File: src/rtl/serial_bit_feeder_if.sv
// Handshake and serial-output bundle between an upstream word source and the
// bit feeder that drives the pattern detector's x input.
interface serial_bit_feeder_if #(
    parameter int WIDTH = 8
);
    logic             load_valid;
    logic [WIDTH-1:0] load_data;
    logic             load_ready;
    logic             x_out;
    logic             x_valid;
    logic             last_bit;

    modport master (
        output load_valid,
        output load_data,
        input  load_ready,
        input  x_out,
        input  x_valid,
        input  last_bit
    );

    modport slave (
        input  load_valid,
        input  load_data,
        output load_ready,
        output x_out,
        output x_valid,
        output last_bit
    );
endinterface

File: src/rtl/serial_bit_feeder.sv
// Parallel-to-serial front end for the serial pattern detector: loads WIDTH-bit
// words over valid/ready and emits them one bit per clock with zero inter-word gap.
module serial_bit_feeder #(
    parameter int WIDTH     = 8,
    parameter bit MSB_FIRST = 1'b1,
    parameter bit IDLE_BIT  = 1'b0
) (
    input  logic                CLK,
    input  logic                RESET,
    serial_bit_feeder_if.slave  bus
);

    localparam int             CW       = $clog2(WIDTH + 1);
    localparam logic [CW-1:0]  CNT_FULL = CW'(WIDTH);
    localparam logic [CW-1:0]  CNT_ONE  = CW'(1);
    localparam logic [CW-1:0]  CNT_ZERO = '0;

    logic [WIDTH-1:0] shreg;
    logic [WIDTH-1:0] shreg_next;
    logic [CW-1:0]    cnt;
    logic [CW-1:0]    cnt_next;
    logic             x_out_q;
    logic             x_out_next;
    logic             x_valid_q;
    logic             x_valid_next;
    logic             load_ready_w;
    logic             accept;
    logic             load_first_bit;
    logic [WIDTH-1:0] load_rest;
    logic             shift_bit;
    logic [WIDTH-1:0] shift_rest;

    // Ready while idle or while the last bit of the current word is on x_out,
    // which is what lets a new word follow without a gap.
    assign load_ready_w = !RESET && ((cnt == CNT_ZERO) || (cnt == CNT_ONE));
    assign accept       = bus.load_valid && load_ready_w;

    always_comb begin
        load_first_bit = 1'b0;
        load_rest      = '0;
        shift_bit      = 1'b0;
        shift_rest     = '0;
        if (MSB_FIRST) begin
            load_first_bit = bus.load_data[WIDTH-1];
            load_rest      = {bus.load_data[WIDTH-2:0], 1'b0};
            shift_bit      = shreg[WIDTH-1];
            shift_rest     = {shreg[WIDTH-2:0], 1'b0};
        end else begin
            load_first_bit = bus.load_data[0];
            load_rest      = {1'b0, bus.load_data[WIDTH-1:1]};
            shift_bit      = shreg[0];
            shift_rest     = {1'b0, shreg[WIDTH-1:1]};
        end
    end

    always_comb begin
        shreg_next   = shreg;
        cnt_next     = cnt;
        x_out_next   = x_out_q;
        x_valid_next = x_valid_q;
        if (accept) begin
            x_out_next   = load_first_bit;
            shreg_next   = load_rest;
            cnt_next     = CNT_FULL;
            x_valid_next = 1'b1;
        end else if (cnt > CNT_ONE) begin
            x_out_next   = shift_bit;
            shreg_next   = shift_rest;
            cnt_next     = cnt - CNT_ONE;
        end else if (cnt == CNT_ONE) begin
            x_out_next   = IDLE_BIT;
            x_valid_next = 1'b0;
            cnt_next     = CNT_ZERO;
        end
    end

    // Reset drops any word in flight outright.
    always_ff @(posedge CLK) begin
        if (RESET) begin
            shreg     <= '0;
            cnt       <= CNT_ZERO;
            x_out_q   <= IDLE_BIT;
            x_valid_q <= 1'b0;
        end else begin
            shreg     <= shreg_next;
            cnt       <= cnt_next;
            x_out_q   <= x_out_next;
            x_valid_q <= x_valid_next;
        end
    end

    assign bus.load_ready = load_ready_w;
    assign bus.x_out      = x_out_q;
    assign bus.x_valid    = x_valid_q;
    assign bus.last_bit   = x_valid_q && (cnt == CNT_ONE);

endmodule

File: src/flat_wrapper.sv
// flat-port wrapper written by rule: the top's interface ports become plain ports
module serial_bit_feeder_flat 
#(
    parameter int WIDTH     = 8,
    parameter bit MSB_FIRST = 1'b1,
    parameter bit IDLE_BIT  = 1'b0
)
  (CLK, RESET, bus_load_valid, bus_load_data, bus_load_ready, bus_x_out, bus_x_valid, bus_last_bit);
  serial_bit_feeder_if #(.WIDTH(WIDTH)) bus_i ();
  input  logic CLK;
  input  logic RESET;
  input wire logic [$bits(bus_i.load_valid)-1:0] bus_load_valid;
  input wire logic [$bits(bus_i.load_data)-1:0] bus_load_data;
  output wire logic [$bits(bus_i.load_ready)-1:0] bus_load_ready;
  output wire logic [$bits(bus_i.x_out)-1:0] bus_x_out;
  output wire logic [$bits(bus_i.x_valid)-1:0] bus_x_valid;
  output wire logic [$bits(bus_i.last_bit)-1:0] bus_last_bit;
  assign bus_i.load_valid = bus_load_valid;
  assign bus_i.load_data = bus_load_data;
  assign bus_load_ready = bus_i.load_ready;
  assign bus_x_out = bus_i.x_out;
  assign bus_x_valid = bus_i.x_valid;
  assign bus_last_bit = bus_i.last_bit;
  serial_bit_feeder #(.WIDTH(WIDTH), .MSB_FIRST(MSB_FIRST), .IDLE_BIT(IDLE_BIT)) u_core (.CLK(CLK), .RESET(RESET), .bus(bus_i));
endmodule
File: config.mk
export PLATFORM = asap7
export DESIGN_NAME = serial_bit_feeder_flat
export DESIGN_NICKNAME = d
export VERILOG_FILES = /design/src/rtl/serial_bit_feeder_if.sv /design/src/rtl/serial_bit_feeder.sv /design/src/flat_wrapper.sv
export SDC_FILE = /design/constraint.sdc
export NUM_CORES = 1
export LEC_CHECK = 0
export BUFFER_PORTS_ARGS = -buffer_cell BUFx2_ASAP7_75t_R
export CORE_MARGIN = 2
export CORE_UTILIZATION = 40
export CORNER = BC
export CTS_CLUSTER_SIZE = 14
export DETAILED_ROUTE_END_ITERATION = 6
export HOLD_SLACK_MARGIN = 12.0
export PLACE_DENSITY_LB_ADDON = 0.2
export SYNTH_ARGS = -nofsm -noshare
export SYNTH_HDL_FRONTEND = slang
export SYNTH_SLANG_ARGS = --single-unit
File: constraint.sdc
# times in ps, capacitances in fF
create_clock -name CLK -period 270 [get_ports CLK]
set_input_delay 54 -clock CLK [delete_from_list [all_inputs] [get_ports CLK]]
set_output_delay 54 -clock CLK [all_outputs]
set_load 5 [all_outputs]
==> reports/metrics.cfg, run 1 <==
[run_status]
outcome=complete, no violations

[detailed_routing]
via_per_inst=5.195
wl_per_cell_um=1.372
drc=0
drt_iter0_drc=14
firstDrtPassIters=2
wirelength_um=155
routed-via-count=587
ant_nets=0

[clocking]
clkSlewWorstSetupHoldPaths_ps=19
tritoncts=built
clockBufferDepth=2
cts_root_buf=BUFx2
cts_max_level=1
clock_latency_ps=31
postCtsSetupRepairBufs=0
postCtsHoldBufs=0
clkSinkCount=13
cts_resized=0
cts-buffers-inserted=3

[power_and_ir_drop]
ir_worst_vdd_mv=7.454
combPwrFrac_pct=37.4
leakagePower_nw=5.785
powerDensity_nw_per_um2=28780
pwr-share-clk_pct=20.1
p_sw_mw=0.1104
p_int_mw=0.2144
seq_power_share_pct=42.5
sw_frac_of_total_pct=33.99

[timing]
tightest_slew_ps=65.44
slew_headroom_pct=79.55
whs_ps=39.11
slew_viol_final=0
hold_viol=0
setup_tns_ps=0
min_period_ps=225.7
rsz0062_at_grt=false
fin_worst_skew_ps=2.321
fmax_mhz=4430
setup_ws_ps=44.26
setup_viol=0
min_period_over_period_pct=83.61

[critical_path]
required_ps=216
crit_arrival_ps=172
ff2ff_setup_slack_ps=127
slowest_delay_ps=54
critPathLaunchType=flop
r2r_end=u_core.shreg[1]
critPathBufInv=2
crit_family=simple AND/OR/NAND/NOR gates
cp_cell_sequence=NAND3x1, OR3x1, INVx1, BUFx2
endpoint_kind=output port
crit_slowest_cell=DFFHQNx1
r2r_cells=3
worstSetupPathType=flop to output port
critical_path.max_fanout=9
worstReg2RegStart=u_core.cnt[1]

[die]
die_h_um=8.856
row_count=17
start_util_pct=43.25
coreArea_sq_um=21.81
die-area_sq_um=78.43
die_w_um=8.856
io_pins=15

[placed_design]
dp_cells=109
dp.final_hpwl_um=117.7
post-place-ws_ps=79.93
place_area_sq_um=10.83
portBuffers=14
place_congestion=0.4993

[finish]
area_delta_synth_final_pct=19.63
fin_cells=113
drive_above_1_share_pct=40.51
insertedDiodeCount=0
fillers=130
fin_nets=91
postLayoutCellArea_sq_um=11.28

[synthesis]
synthCells=67
ys_seq_area_share_pct=40.19
yosys-top-cells-count=13 x DFFHQNx1, 9 x NAND2x1, 8 x INVx1
yosysMostFrequentCell=DFFHQNx1
syn-cell-area_sq_um=9.433
synth_warnings=1
avgSynthCellArea_sq_um=0.1408
synth_area_leaders=DFFHQNx1 40%, AOI211x1 11%, OA211x2 8.7%
async_flop_share_pct=0
synth-seq-cells=13
synth-main-ff-cell=DFFHQNx1
yosysUniqueCellTypes=20
syn-num-nets=78
yosysTopAreaCell=DFFHQNx1
netlist.area_leader.share_pct=40.19

[run]
drv_cap=0

[grt]
grt_pass1_wl_um=253
grt-ovfl-total=0
grt_max_degree=17
grt_util_all_layers_pct=2.528
grt_pass1_vias=595

[hold_path]
hold_class=flop to flop
whs_path_depth=1
worstHoldEndpoint=u_core.shreg[5]
min_from=u_core.shreg[4]

worst max path at each step:
stage	start	slack, ps	end	depth (start not counted)
after floorplan	u_core.cnt[2]	97	bus_last_bit	3
after global placement	RESET	79	bus_load_ready	4
after detailed placement	RESET	80	bus_load_ready	4
after CTS	u_core.cnt[1]	44	bus_last_bit	4
after global routing	u_core.cnt[2]	37	bus_last_bit	4
final	u_core.cnt[1]	44	bus_last_bit	4
per-layer routing:
layer  GRT usage (%)  vias up  wire (um)
M1                 -      253          -
M2             5.134      298         62
M3             4.209       25         65
M4             1.770       11         18
M5             1.423        0          9
M6                 0        0          0
M7                 0        -          0
power groups by stage:
stage | clock network, mW | logic [mW] | registers [mW]
after CTS | 0.0659 | 0.122 | 0.138
after floorplan | 0 | 0.128 | 0.133
after detailed placement | 0 | 0.122 | 0.141
after global routing | 0.0684 | 0.127 | 0.139
after global placement | 0 | 0.122 | 0.141
final | 0.0654 | 0.121 | 0.138
cell usage in the layout (no fill, tap or decap), drive strengths merged:
master  netlist  routed
OA211         7       7
AND3          3       3
AO21          2       2
OA21          1       1
NAND2         9       9
OR3           2       2
INV           8       8
OA31          1       1
XOR2          1       1
AOI211        6       6
OR2           1       1
AOI21         4       4
AND4          1       1
NAND3         1       1
BUF           6      18
DFFHQN       13      13
AND2          1       1
stage by stage:
| stage | total power, mW | utilization [%] |
|---|---|---|
| 2_1_floorplan | 0.2603 | - |
| 3_3_place_gp | 0.2632 | 49.67 |
| 3_5_place_dp | 0.2629 | 49.67 |
| 4_1_cts | 0.3265 | 51.74 |
| 5_1_grt | 0.3345 | 51.74 |
| 6_report | 0.3248 | 51.74 |
kinds of logic after synthesis:
family	share of synthesized area (%)
AO/OA/AOI/OAI	29.98
AND/OR/NAND/NOR	17.93
buffers and inverters	10.20
flip-flops	40.19
XOR/XNOR	1.700
final cells by class:
type,instances,area (sq um),area share (%)
well taps,34,0.9914,8.786
flip-flops and latches,13,3.791,33.59
repair buffers,14,1.021,9.044
inverters,8,0.3499,3.101
clock buffers,4,0.4520,4.005
multi-input cells,40,4.680,41.47
flip-flops by register name, summed over array words and instances (netlist names):
name and flops:
u_core.shreg 7, u_core.cnt 4, u_core.bus.x_out 1, u_core.bus.x_valid 1
Note: power is estimated with default switching activity, not from simulation.
==> inputs of run 2 (changes only) <==
- ABC_AREA: not set -> 1
- clock period: 270 -> 230 ps (I/O delays scaled with it)
==> run 2 against run 1 <==
  * Clock-buffer cell count did not move
  * Clock power decreased by 21%
  * Synthesized cell count up 18%
  * Critical path type unchanged
  * Register-to-register slack worse by 52 ps
  * Global-route usage hardly changed
  * Sequential share of layout area decreased by 3.1 points
  * Total power up 34%
  * First-iteration DRC count down 100%
  * Die area rose by 5.3%
  * Wire length up 4.5%
==> reports/metrics.cfg, run 2 <==
[run_status]
outcome=complete, no violations

[critical_path]
worstSetupPathType=flop to output port
crit_arrival_ps=165  ; -7 ps
critical_path.max_fanout=12  ; +3
critPathLaunchType=flop
endpoint_kind=output port
required_ps=184  ; -32 ps

[placed_design]
dp_cells=127  ; +17%
place_congestion=0.4771  ; -4.4%
post-place-ws_ps=44.52  ; -35.41 ps
dp.final_hpwl_um=128.6  ; +9.3%
portBuffers=14  ; unchanged

[timing]
setup_ws_ps=18.93  ; -25.32 ps
setup_viol=0  ; unchanged
whs_ps=28.15  ; -10.96 ps
fin_worst_skew_ps=1.498  ; -0.8231 ps
slew_viol_final=0  ; unchanged
slew_headroom_pct=68.06  ; -11 points
hold_viol=0  ; unchanged
tightest_slew_ps=102.2  ; +36.78 ps
rsz0062_at_grt=false
min_period_over_period_pct=91.77
fmax_mhz=4738
min_period_ps=211.1
setup_tns_ps=0  ; unchanged

[synthesis]
synth-seq-cells=13  ; unchanged
synth_warnings=1  ; unchanged
async_flop_share_pct=0  ; unchanged
yosysMostFrequentCell=AOI21x1
yosysUniqueCellTypes=20  ; unchanged
synth_area_leaders=DFFHQNx1 37%, AOI21x1 18%, NAND2x1 7.6%
netlist.area_leader.share_pct=36.62  ; -3.6 points
yosys-top-cells-count=16 x AOI21x1, 13 x DFFHQNx1, 12 x INVx1
synth-main-ff-cell=DFFHQNx1
syn-num-nets=90  ; +15%
avgSynthCellArea_sq_um=0.1310  ; -6.9%
yosysTopAreaCell=DFFHQNx1
synthCells=79  ; +18%
ys_seq_area_share_pct=36.62  ; -3.6 points
syn-cell-area_sq_um=10.35  ; +9.7%

[clocking]
postCtsSetupRepairBufs=0  ; unchanged
cts_root_buf=BUFx2
postCtsHoldBufs=0  ; unchanged
cts_resized=0  ; unchanged
cts-buffers-inserted=3  ; unchanged
clkSlewWorstSetupHoldPaths_ps=18  ; about the same
clkSinkCount=13  ; unchanged
tritoncts=built
cts_max_level=1  ; unchanged
clock_latency_ps=30  ; about the same
clockBufferDepth=2  ; unchanged

[detailed_routing]
wl_m4_um=17  ; -5.6%
wl_m2_um=65  ; +4.8%
firstDrtPassIters=1  ; -1
drt_iter0_drc=0  ; -14
wl_per_cell_um=1.237  ; -9.8%
routed-via-count=665  ; +13%
wirelength_um=162  ; +4.5%
via_per_inst=5.076  ; -2.3%
route.m3.wl_um=67  ; +3.1%
drc=0  ; unchanged
ant_nets=0  ; unchanged

[power_and_ir_drop]
ir_worst_vdd_mv=17.41  ; +130%
powerDensity_nw_per_um2=34960  ; +21%
leakagePower_nw=7.091  ; +23%

[finish]
fin_cells=131  ; +16%
reg.largest.list=u_core.shreg (7), u_core.cnt (4)
largest_reg_flops=7  ; unchanged
final_cell_mix=18 x BUFx2, 16 x AOI21x1, 13 x DFFHQNx1
insertedDiodeCount=0  ; unchanged
max_flop_register=u_core.shreg
mostFrequentLayoutCell=BUFx2
drive_above_1_share_pct=35.79  ; -4.7 points
fin_nets=107  ; +18%
fin_util_pct=50.96  ; -0.78 points
area_delta_synth_final_pct=20.14

[grt]
grt_max_degree=13  ; -4
grt_pass1_wl_um=265  ; +4.7%
grt-ovfl-total=0  ; unchanged
grt_pass1_vias=603  ; +1.3%
grt_util_all_layers_pct=2.566  ; +0.038 points

[die]
die-area_sq_um=82.57  ; +5.3%
io_pins=15  ; unchanged
start_util_pct=42.41  ; -0.83 points
die_w_um=9.087  ; +2.6%
die_h_um=9.087  ; +2.6%
row_count=18  ; +1
coreArea_sq_um=24.41  ; +12%

[hold_path]
hold_class=input port to flop

[run]
drv_cap=0  ; unchanged

run 2: cells by family (layout without fill, tap and decap cells):
logic type | Yosys count | in the layout | share of synthesized area [%]
XOR/XNOR | 1 | 1 | 1.549
AO/OA/AOI/OAI | 21 | 21 | 23.38
flip-flops | 13 | 13 | 36.62
buffers and inverters | 17 | 33 | 10.00
AND/OR/NAND/NOR | 27 | 27 | 28.45
run 2: layout make-up:
type / count / area [sq um]
clock buffers: 4 / 0.2916
fillers: 139 / 11.97
inverters: 13 / 0.5832
multi-input cells: 49 / 5.526
flip-flops and latches: 13 / 3.791
well taps: 36 / 1.050
repair buffers: 16 / 1.196
run 2: metrics by stage:
stage	power [mW]	area [sq um]
2_1_floorplan	0.3734	10.35
3_3_place_gp	0.3890	12.15
3_5_place_dp	0.3882	12.15
4_1_cts	0.4376	12.44
5_1_grt	0.4496	12.44
6_report	0.4348	12.44
run 2: layer usage:
metal	up-vias	share of wire, %	track usage [%]
M5	0	6.8	1.860
M2	352	40	5.548
M7	-	0	0
M4	9	10	1.274
M3	27	41	4.083
M6	0	0	0
M1	277	-	-
run 2: where the power goes:
group	switching (mW)	leakage (nW)	total [mW]	internal (mW)
sequential	0.0306	2.12	0.163	0.132
clock	0.0286	0.174	0.0518	0.0232
combinational	0.131	4.80	0.220	0.0893
total	0.190	7.09	0.435	0.245
run 2: critical path, stage by stage, from the launching register on:
cell and delay (ps):
DFFHQNx1 55, NAND3x2 22, BUFx3 25, NOR2x1 10
BUFx2 20
run 2: final timing paths:
kind	startpoint	to	slack [ps]	depth (start not counted)
worst max register to register	u_core.cnt[2]	u_core.shreg[4]	74	5
worst max-delay path	u_core.cnt[2]	bus_load_ready	19	4
worst min register to register	u_core.shreg[3]	u_core.shreg[3]	48	3
worst min-delay path	bus_load_data[5]	u_core.shreg[6]	28	3
==> inputs of run 3 (changes only) <==
- CTS_BUF_LIST: not set -> BUFx8_ASAP7_75t_R
- clock period: 230 -> 220 ps (I/O delays scaled with it)
==> run 3 against run 2 <==
  * Global-route usage increased by 0.14 points
  * Critical path depth unchanged
  * Highest routed layer unchanged
  * First-iteration DRC count increased by 6
==> reports/metrics.cfg, run 3 (synthesis results as in run 2) <==
[run_status]
outcome=complete, no violations

[die]
io_pins=15  ; unchanged
die_w_um=9.087  ; unchanged
die-area_sq_um=82.57  ; unchanged
start_util_pct=42.41  ; unchanged
die_h_um=9.087  ; unchanged
row_count=18  ; unchanged
coreArea_sq_um=24.41  ; unchanged

[finish]
fin_util_pct=52.15  ; +1.2 points
mostFrequentLayoutCell=AOI21x1
final_cell_mix=16 x AOI21x1, 14 x BUFx2, 13 x INVx1
fin_cells=131  ; unchanged
multi_input_area_sq_um=5.526  ; unchanged
fillers=147  ; +5.8%
drive_above_1_share_pct=35.79  ; unchanged
area_delta_synth_final_pct=22.95
max_flop_register=u_core.shreg
fin_nets=107  ; unchanged
reg.largest.list=u_core.shreg (7), u_core.cnt (4)
insertedDiodeCount=0  ; unchanged
largest_reg_flops=7  ; unchanged
seq_area_sq_um=3.805  ; +0.38%

[timing]
tightest_slew_ps=100.2  ; -2.059 ps
fmax_mhz=4712
slew_viol_final=0  ; unchanged
setup_tns_ps=0  ; unchanged
slew_headroom_pct=68.70  ; +0.64 points
fin_worst_skew_ps=0.7537  ; -0.7439 ps
setup_ws_ps=7.755  ; -11.18 ps
setup_viol=0  ; unchanged
hold_viol=0  ; unchanged
min_period_over_period_pct=96.47
min_period_ps=212.2
rsz0062_at_grt=false

[placed_design]
dp_cells=127  ; unchanged
post-place-ws_ps=38.61  ; -5.915 ps
portBuffers=14  ; unchanged
dp.final_hpwl_um=135.1  ; +5.1%
place_congestion=0.4683  ; -1.8%

[clocking]
cts_root_buf=BUFx8
tritoncts=built
clock_latency_ps=32  ; +2 ps
postCtsSetupRepairBufs=0  ; unchanged
cts_max_level=1  ; unchanged
cts-buffers-inserted=3  ; unchanged
clockBufferDepth=2  ; unchanged
clkSinkCount=13  ; unchanged
clkSlewWorstSetupHoldPaths_ps=9  ; -9 ps

[grt]
grt-ovfl-total=0  ; unchanged
grt_max_degree=11  ; -2
grt_pass1_vias=633  ; +5.0%
grt_util_all_layers_pct=2.707  ; +0.14 points
grt_pass1_wl_um=276  ; +4.2%

[detailed_routing]
wl_per_cell_um=1.244  ; +0.62%
ant_nets=0  ; unchanged
drc=0  ; unchanged
firstDrtPassIters=2  ; +1
wirelength_um=163  ; +0.62%
routed-via-count=627  ; -5.7%
via_per_inst=4.786  ; -5.7%
drt_iter0_drc=6  ; +6

[critical_path]
worstSetupPathType=flop to output port
crit_arrival_ps=168  ; +3 ps
critPathLaunchType=flop
required_ps=176  ; -8 ps
endpoint_kind=output port
critical_path.max_fanout=9  ; -3

[power_and_ir_drop]
finalPower_mw=0.4978  ; +14%
powerDensity_nw_per_um2=39110  ; +12%
leakagePower_nw=7.434  ; +4.8%
ir_worst_vdd_mv=12.52  ; -28%

[run]
drv_cap=0  ; unchanged

[hold_path]
hold_class=input port to flop

-- run 3: timing repair --
action,CTS,global route
hold buffers,0,0
setup endpoints to repair,0,2
gates resized for setup,0,1
hold endpoints to repair,0,0
-- run 3: area by class of cell --
type	instances	share of cell area (%)
Multi-Input combinational cell	49	43.41
Sequential cell	13	29.90
Timing Repair Buffer	16	9.393
Tap cell	36	8.247
Inverter	13	4.582
Clock buffer	3	4.124
Clock inverter	1	0.3436
-- run 3: path summary, 6_finish.rpt --
check                                 startpoint               to  slack (ps)  cells past startpoint
worst min-delay path            bus_load_data[1]  u_core.shreg[2]          26                      3
worst max register to register     u_core.cnt[2]  u_core.shreg[5]          65                      5
worst min register to register   u_core.shreg[5]  u_core.shreg[5]          48                      3
worst max-delay path               u_core.cnt[2]   bus_load_ready           8                      4
-- run 3: per-layer routing --
metal	share of wire, %	track usage, %	wire length [um]	up-vias
M2	40	5.684	66	324
M1	-	-	-	277
M5	6.7	1.705	11	0
M7	0	0	0	-
M6	0	0	0	0
M3	45	4.931	74	19
M4	6.7	0.9684	11	7
-- run 3: worst max-delay path, cell delays in order (launching register included) --
cell	delay, ps
DFFHQNx2	53
NAND3x2	27
BUFx3	23
NOR2x1	9
BUFx2	21
-- run 3: through the flow --
step	cell area [sq um]	hold WS, ps
CTS	12.71	26.24
finish	12.73	26.35
global route	12.73	26.52
detailed placement	12.15	47.88
global placement	12.15	47.91
floorplan	10.35	46.34
-- run 3: report_power, final --
part	internal, mW	switching, mW
sequential	0.141	0.0313
combinational	0.0933	0.138
clock	0.0627	0.0323
total	0.296	0.201
